## config.mk

```make
export PLATFORM = asap7
export DESIGN_NAME = dla_controller
export DESIGN_NICKNAME = d
export VERILOG_FILES = /design/src/rtl/dla_controller.sv
export SDC_FILE = /design/constraint.sdc
export NUM_CORES = 1
export LEC_CHECK = 0
export ABC_AREA = 1
export BUFFER_PORTS_ARGS = -buffer_cell BUFx2_ASAP7_75t_R
export CORE_AREA = 2 2 11 11.2
export CORNER = BC
export DETAILED_ROUTE_END_ITERATION = 10
export DIE_AREA = 0 0 13 13.2
export GPL_TIMING_DRIVEN = 0
export PLACE_DENSITY = 0.87
export SLEW_MARGIN = 20
export SYNTH_ARGS = -nofsm -noshare
export SYNTH_HDL_FRONTEND = slang
export SYNTH_SLANG_ARGS = --single-unit
```

## constraint.sdc

```tcl
# times in ps, capacitances in fF
create_clock -name clk -period 320 [get_ports clk]
set_input_delay 32 -clock clk [delete_from_list [all_inputs] [get_ports clk]]
set_output_delay 32 -clock clk [all_outputs]
set_load 3 [all_outputs]
```

## src/rtl/dla_controller.sv

```systemverilog
// dla_controller: DLA run sequencer (clear, seed, spawn/launch/walk loop) and VRAM port owner.
// Define DLA_CLEAR_EN to build the full-frame clear pass that runs before seeding.
module dla_controller #(
    parameter int unsigned AVN_AW       = 18,
    parameter int unsigned AVN_DW       = 16,
    parameter int unsigned HSIZE        = 640,
    parameter int unsigned VSIZE        = 480,
    parameter int unsigned NUM_PARTICLE = 1000
) (
    input  logic                     clk,
    input  logic                     rst,
    input  logic                     start,
    output logic                     busy,
    output logic                     done,
    output logic [15:0]              particle_count,
    output logic [$clog2(HSIZE)-1:0] walk_init_x,
    output logic [$clog2(VSIZE)-1:0] walk_init_y,
    output logic                     walk_start,
    input  logic                     walk_done,
    input  logic [AVN_AW-1:0]        walk_avn_address,
    input  logic                     walk_avn_write,
    input  logic [AVN_DW-1:0]        walk_avn_writedata,
    output logic                     walk_avn_waitrequest,
    output logic [AVN_AW-1:0]        vram_avn_address,
    output logic                     vram_avn_write,
    output logic [AVN_DW-1:0]        vram_avn_writedata,
    input  logic                     vram_avn_waitrequest
);

    localparam int unsigned XW = $clog2(HSIZE);
    localparam int unsigned YW = $clog2(VSIZE);
    localparam logic [AVN_AW-1:0] SeedAddr  = AVN_AW'(HSIZE / 2 + (VSIZE / 2) * HSIZE);
    localparam logic [XW-1:0]     SeedX     = XW'(HSIZE / 2);
    localparam logic [YW-1:0]     SeedY     = YW'(VSIZE / 2);
    localparam logic [15:0]       LastCount = 16'(NUM_PARTICLE);

    typedef enum logic [6:0] {
        StIdle   = 7'b0000001,
        StClear  = 7'b0000010,
        StSeed   = 7'b0000100,
        StSpawn  = 7'b0001000,
        StLaunch = 7'b0010000,
        StWalk   = 7'b0100000,
        StFin    = 7'b1000000
    } state_e;

    state_e          state_q, state_d;
    logic [15:0]     lfsr_q, lfsr_d;
    logic [15:0]     count_q, count_d;
    logic [XW-1:0]   init_x_q, init_x_d;
    logic [YW-1:0]   init_y_q, init_y_d;
    logic [XW-1:0]   cand_x;
    logic [YW-1:0]   cand_y;
    logic            cand_ok;

`ifdef DLA_CLEAR_EN
    localparam logic [AVN_AW-1:0] ClearLast = AVN_AW'(HSIZE * VSIZE - 1);
    logic [AVN_AW-1:0] clr_cnt_q, clr_cnt_d;
`endif

    // Stuck detection is by the walker's freeze write, so walk_done is informational only.
    logic unused_walk_done;
    assign unused_walk_done = walk_done;

    assign lfsr_d  = {1'b0, lfsr_q[15:1]} ^ (lfsr_q[0] ? 16'hB400 : 16'h0000);
    assign cand_x  = lfsr_q[XW-1:0];
    assign cand_y  = lfsr_q[15 -: YW];
    assign cand_ok = (32'(cand_x) < HSIZE) && (32'(cand_y) < VSIZE) &&
                     !((cand_x == SeedX) && (cand_y == SeedY));

    assign particle_count = count_q;
    assign walk_init_x    = init_x_q;
    assign walk_init_y    = init_y_q;

    always_comb begin
        state_d              = state_q;
        count_d              = count_q;
        init_x_d             = init_x_q;
        init_y_d             = init_y_q;
`ifdef DLA_CLEAR_EN
        clr_cnt_d            = clr_cnt_q;
`endif
        busy                 = (state_q != StIdle);
        done                 = 1'b0;
        walk_start           = 1'b0;
        vram_avn_address     = '0;
        vram_avn_write       = 1'b0;
        vram_avn_writedata   = '0;
        walk_avn_waitrequest = 1'b1;

        unique case (state_q)
            StIdle: begin
                if (start) begin
                    count_d = '0;
`ifdef DLA_CLEAR_EN
                    state_d = StClear;
`else
                    state_d = StSeed;
`endif
                end
            end
            StClear: begin
`ifdef DLA_CLEAR_EN
                vram_avn_write   = 1'b1;
                vram_avn_address = clr_cnt_q;
                if (!vram_avn_waitrequest) begin
                    if (clr_cnt_q == ClearLast) begin
                        clr_cnt_d = '0;
                        state_d   = StSeed;
                    end else begin
                        clr_cnt_d = clr_cnt_q + AVN_AW'(1);
                    end
                end
`else
                state_d = StSeed;
`endif
            end
            StSeed: begin
                vram_avn_write     = 1'b1;
                vram_avn_address   = SeedAddr;
                vram_avn_writedata = '1;
                if (!vram_avn_waitrequest) state_d = StSpawn;
            end
            StSpawn: begin
                if (cand_ok) begin
                    init_x_d = cand_x;
                    init_y_d = cand_y;
                    state_d  = StLaunch;
                end
            end
            StLaunch: begin
                walk_start = 1'b1;
                state_d    = StWalk;
            end
            StWalk: begin
                vram_avn_address     = walk_avn_address;
                vram_avn_write       = walk_avn_write;
                vram_avn_writedata   = walk_avn_writedata;
                walk_avn_waitrequest = vram_avn_waitrequest;
                if (walk_avn_write && !vram_avn_waitrequest) begin
                    count_d = count_q + 16'd1;
                    state_d = (count_d == LastCount) ? StFin : StSpawn;
                end
            end
            StFin: begin
                done    = 1'b1;
                state_d = StIdle;
            end
            default: state_d = StIdle;
        endcase
    end

    always_ff @(posedge clk) begin
        if (rst) begin
            state_q  <= StIdle;
            lfsr_q   <= 16'hACE1;
            count_q  <= '0;
            init_x_q <= '0;
            init_y_q <= '0;
`ifdef DLA_CLEAR_EN
            clr_cnt_q <= '0;
`endif
        end else begin
            state_q  <= state_d;
            lfsr_q   <= lfsr_d;
            count_q  <= count_d;
            init_x_q <= init_x_d;
            init_y_q <= init_y_d;
`ifdef DLA_CLEAR_EN
            clr_cnt_q <= clr_cnt_d;
`endif
        end
    end

endmodule

```

# Word-level counts from Yosys, hierarchy flattened
# Cells that the tools add are included.
[op_classes] n_addsub=1 magnitude_cmp=2 n_eq_ne=15 muxes=16 bitwise_logic=1 reduce_logical=10
[op_table] operator="$pmux W16 S2" n=2
[op_table] operator="$mux W16" n=3
[op_table] operator="$pmux W7 S6" n=1
[op_table] operator="$pmux W18 S2" n=1
[op_table] operator="$mux W7" n=5
[op_table] operator="$add A16 B1 Y16 const B" n=1
[op_table] operator="$eq A16 B10 Y1 const B" n=1
[op_table] operator="$xor A15 B16 Y16" n=1
[op_table] operator="$eq A10 B9 Y1 const B" n=1
[op_table] operator="$lt A10 B10 Y1 const B" n=1
[op_table] operator="$eq A9 B8 Y1 const B" n=1
[op_table] operator="$lt A9 B9 Y1 const B" n=1
[op_table] operator="$ne A2 B2 Y1 const B" n=4
[op_table] operator="$eq A7 B1 Y1 const B" n=1
[op_table] operator="$eq A7 B2 Y1 const B" n=1
[op_table] operator="$eq A7 B3 Y1 const B" n=1
[op_table] operator="$eq A7 B4 Y1 const B" n=1
[op_table] operator="$eq A7 B5 Y1 const B" n=1
[op_table] operator="$eq A7 B6 Y1 const B" n=1
[op_table] operator="$eq A7 B7 Y1 const B" n=1
[op_table] operator="$ne A7 B1 Y1 const B" n=1
[op_table] operator="$logic_and A1 B1 Y1" n=4
[op_table] operator="$reduce_and A4 Y1" n=1
[op_table] operator="$mux W1" n=3
[op_table] operator="5 further kinds" n=6
[word_totals] regBits=58 out_inout_bits=74 elab_cells=50

# Depth between registers and ports, before layout
[depth] depth_word=6 depth_mapped=12 depth_no_buf=11

# Worst setup path after synthesis
# OpenSTA, ideal clock, no wires.
[synth_timing] path_type="reg-to-reg" from="reg state_q[4]" to="reg count_q[1] (netlist: particle_count[1])" arrival_time_ps=195.0 path_slack_ps=109.8 path_stages_with_launch=11 path_buffers=3 period_less_slack_ps=210.2 cell_sequence="DFFHQNx1 NAND2x2 OR4x1 BUFx6f NOR2x2 OR2x2 BUFx6f NOR2x2 BUFx12f NAND2x2 AND3x2"
[synth_via] elab_chain_len=3 elab_cells_between_ends=7 cone_classes="4 x eq/ne; 1 x mux; 2 x reduce/logical"
[synth_rtl] item="from (decl)" line_no="47" rtl="state_e state_q, state_d;"
[synth_rtl] item="from (signal assigned)" line_no="155" rtl="state_q <= StIdle;"
[synth_rtl] item="from (signal assigned)" line_no="164" rtl="state_q <= state_d;"
[synth_rtl] item="$eq A7 B6 Y1 or $eq A7 B1 Y1 (tied branches)" line_no="91" rtl="unique case (state_q)"
[synth_rtl] item="$ne A2 B2 Y1 (no line) or $reduce_bool A2 Y1 (tied branches)"
[synth_rtl] item="$reduce_and A3 Y1 (no line)"
[synth_rtl] item="to (signal assigned)" line_no="166" rtl="count_q <= count_d;"
[synth_rtl] item="to (decl)" line_no="49" rtl="logic [15:0] count_q, count_d;"
# Parallel ways exist; a longest one is shown, timed or not.
# A chain may end at the register's enable or synchronous reset.

# Worst setup path after layout
[layout_timing] from="reg state_q[4]" to="out vram_avn_address[7]"
[layout_via] elab_chain_len=2 elab_cells_between_ends=3 cone_classes="2 x eq/ne; 1 x mux"
[layout_rtl] item="$eq A7 B6 Y1 or $eq A7 B3 Y1 (tied branches)" line_no="91"
[layout_rtl] item="$pmux W18 S2 (*)" line_no="91"
[layout_rtl] item="to (decl)" line_no="24" rtl="output logic [AVN_AW-1:0] vram_avn_address,"
# Every way passes the cells marked *; elsewhere a longest branch is shown, timed or not.

==> reports/summary.md <==
• 842.8 µm — DPL Wire Length
• 8724 nW/µm² — Power per Cell Area
• 288 ps — data required time at the worst endpoint
• 449 — fill cell instance count of the final layout
• 0.9021 — share of the clock period used by the worst path
• 0.03026 — M4 layer usage reported by global route
• 42 ps — CTS clk-pin slew, worst paths
• 0.1322 — global-route M3 utilization
• 3407 — overall via count from detail_route
• start — hold wc startpoint
• 9 — R2R depth
• 4 — Buf/Inv on CP
• state_q[0] — hold endpoint
• in -> reg — Hold Crit Class
• M2 — global route hottest layer
• 0.1181 µm² — average cell area after synthesis
• finished, final reports clean — status
• 24.72% — Layout area overhead
• 5 — cts bufs inserted
• 3464 MHz — Highest Clock Rate
• 171.6 µm² — die outline area
• 5.484 ps — worst clock skew
• built — CTS tree
• 288.7 ps — Period minus WS final
• 4 — hold depth
• 1 — number of warnings reported in the yosys synthesis log
• 0 — Max Cap Viol
• 7.612 ps — worst hold slack
• DFFHQNx1 — slowest library cell on the worst path
• 3.254 mV — worst ir drop on vdd
• 529 — post-layout net count
• 20 — pin count of the biggest net entering global routing
• 2 — H-tree levels
• 114 — I/O pins
• 55 ps — largest incremental delay on the critical path
• 90 ps — slack of the worst reg-to-reg path
• BUFx2 — root buffer selected by CTS
• 0 ps — Fin Setup TNS
• 35.91 nW — leakage power total
• 257 ps — crit path DAT
• BUFx2, INVx1, DFFHQNx1 — most frequent cells in the layout
• 0.1560 — M2 track utilization from global routing
• reg -> out — Worst Path Class, Setup
• 0 — n_diodes
• 3 — Detailed Routing Iterations Pass 1
• 0 — hold violation count in the final report
• 0.4245 — fraction of layout cells with a size suffix above 1
• register — Critical Path Source Type
• 0 — total gr overflow
• 0.3602 — share of synthesized area occupied by flip-flops and latches
• 54 — flop and latch count out of synthesis
• 50.22 ps — slew at the pin closest to its max-slew limit
• 0 — final number of max-transition violations
• 79.39 µm² — area of the core
• 0 — Hold-fix buffers, CTS
• 33 — Cell Rows
• 1576 µm — global-route wire length before repair
• 370 — number of standard cells after synthesis
• state_q[3] — r2r endpoint
• BUFx2 — Top cell by count, worst path
• 410 — Net Count, Synth
• 13.20 µm — height of the chip
• 1001 µm — Total Routed Length
• 6.128 — ratio of routed vias to standard cells
• 2 — deepest clock path buffer count
• 43.71 µm² — Post-Syn Area
• 0.5506 — initial cell density of the core
• 0.06909 — total routing resource utilization after global routing
• DFFHQNx1 — cell type with the largest total area after synthesis
• 112 — Port Buffers
• 13 µm — chip width
• 0.3602 — top cell type's share of synthesized area
• BUFx2 — most common cell after layout, fill and taps aside
• 30 — count of different cell masters after synthesis
• 0 — antenna-violating nets left
• 46 ps — insertion delay of the later-clocked pin in the worst-skew pair
• 1.800 µm — mean routed wirelength per cell
• 0.8430 — relative slew slack
• 0 — final setup violation count
• 0.0004756 W — total power draw
• DFFHQNx1, NAND2x1, NOR2x1 — dominant cells by area after synthesis
• 48 — violation count after the first detailed-route iteration
• output pin — category of the worst setup path capture point
• 0 — post-CTS sizing
• no — setup repair after global routing missed its margin
• 10 — top fanout value on the critical path
• 0 — remaining design rule violation count
• buffers and inverters — Top delay family on crit path
• 0.5332 — final weighted congestion in routability-driven placement
• 3209 — number of global-route vias before repair
• NAND2x2 -> OR4x1 -> BUFx4f -> INVx1 -> BUFx2 -> AND2x2 -> BUFx2 — ordered list of cells on the worst path
• 0 — setup fix buffers added after clock tree synthesis
• particle_count[0] — reg-to-reg startpoint
• 54 — CTS Sinks
cells in the mapped netlist:
cell / n
BUFx12f: 1
AND3x2: 1
AND4x1: 1
NAND3x1: 3
NAND2x2: 2
BUFx4f: 1
AND2x2: 25
OR5x1: 1
INVx1: 57
DFFHQNx1: 54
OR2x2: 1
AO21x1: 30
BUFx6f: 2
INVx2: 2
NOR2x1: 45
AND3x1: 4
AOI21x1: 16
AND4x2: 1
NAND2x1: 49
NOR2x2: 6
OR4x1: 9
NOR3x1: 5
OAI22x1: 2
OAI21x1: 5
AND5x1: 1
OA211x2: 16
XOR2x2: 2
OA21x2: 10
BUFx3: 2
BUFx2: 16
kinds of logic (layout without fill, tap and decap cells):
group / after synthesis / in the layout / share of synthesized area
compound gates: 79 / 79 / 0.1888
xor+xnor: 2 / 2 / 0.007338
buf+inv: 81 / 201 / 0.1057
flops: 54 / 54 / 0.3602
simple gates: 154 / 154 / 0.3379
how the worst max path moves through the flow:
stage	startpoint	end	slack [ps]	cells after the start
final	state_q[4]	vram_avn_address[7]	31	7
after global routing	state_q[4]	vram_avn_address[9]	21	7
after CTS	state_q[4]	vram_avn_address[3]	33	7
after detailed placement	state_q[4]	vram_avn_address[3]	88	7
after global placement	state_q[4]	vram_avn_address[3]	89	7
after floorplan	state_q[4]	particle_count[1]	110	10
routing by layer:
layer / wire length, µm / vias to the layer above
M7: 0 / -
M6: 0 / 0
M5: 39 / 0
M4: 140 / 47
M3: 437 / 208
M2: 382 / 1748
M1: - / 1404
worst reg2reg max path: stages, from the launching register on:
cell,delay [ps]
DFFHQNx1,55
NOR2x2,22
NAND2x1,33
NOR2x1,27
AND2x2,24
OAI22x1,10
NOR2x1,16
NAND2x1,12
OAI21x1,9
AOI21x1,10
sequential cells by signal, summed over array words and instances (netlist names):
signal          cells
walk_init_x         9
lfsr_q             16
walk_init_y         7
particle_count     16
state_q             6
final cells by class:
type | count | area (µm²) | share of cell area
well taps | 66 | 1.925 | 0.03530
inverters | 59 | 2.610 | 0.04787
flip-flops and latches | 54 | 15.75 | 0.2888
multi-input cells | 235 | 23.34 | 0.4282
clock buffers | 5 | 0.3645 | 0.006686
clock inverters | 3 | 0.3499 | 0.006419
plain buffers | 22 | 2.012 | 0.03691
repair buffers | 112 | 8.165 | 0.1498
power breakdown:
part | leakage (nW) | internal, W | total, W | switching (W)
combinational | 26.8 | 0.0000366 | 0.0000812 | 0.0000445
clock | 0.511 | 0.0000327 | 0.000128 | 0.0000956
sequential | 8.64 | 0.000260 | 0.000266 | 0.00000635
metrics by stage:
step / cells / cell area [µm²] / utilization / setup slack [ps]
after floorplan: 370 / 43.71 / - / 109.8
after global placement: 548 / 53.80 / 0.6777 / 89.48
after detailed placement: 548 / 53.80 / 0.6777 / 88.16
after CTS: 556 / 54.51 / 0.6867 / 33.35
after global routing: 556 / 54.51 / 0.6867 / 20.84
final: 556 / 54.51 / 0.6867 / 31.33
Power figures use the tool's default switching activity.
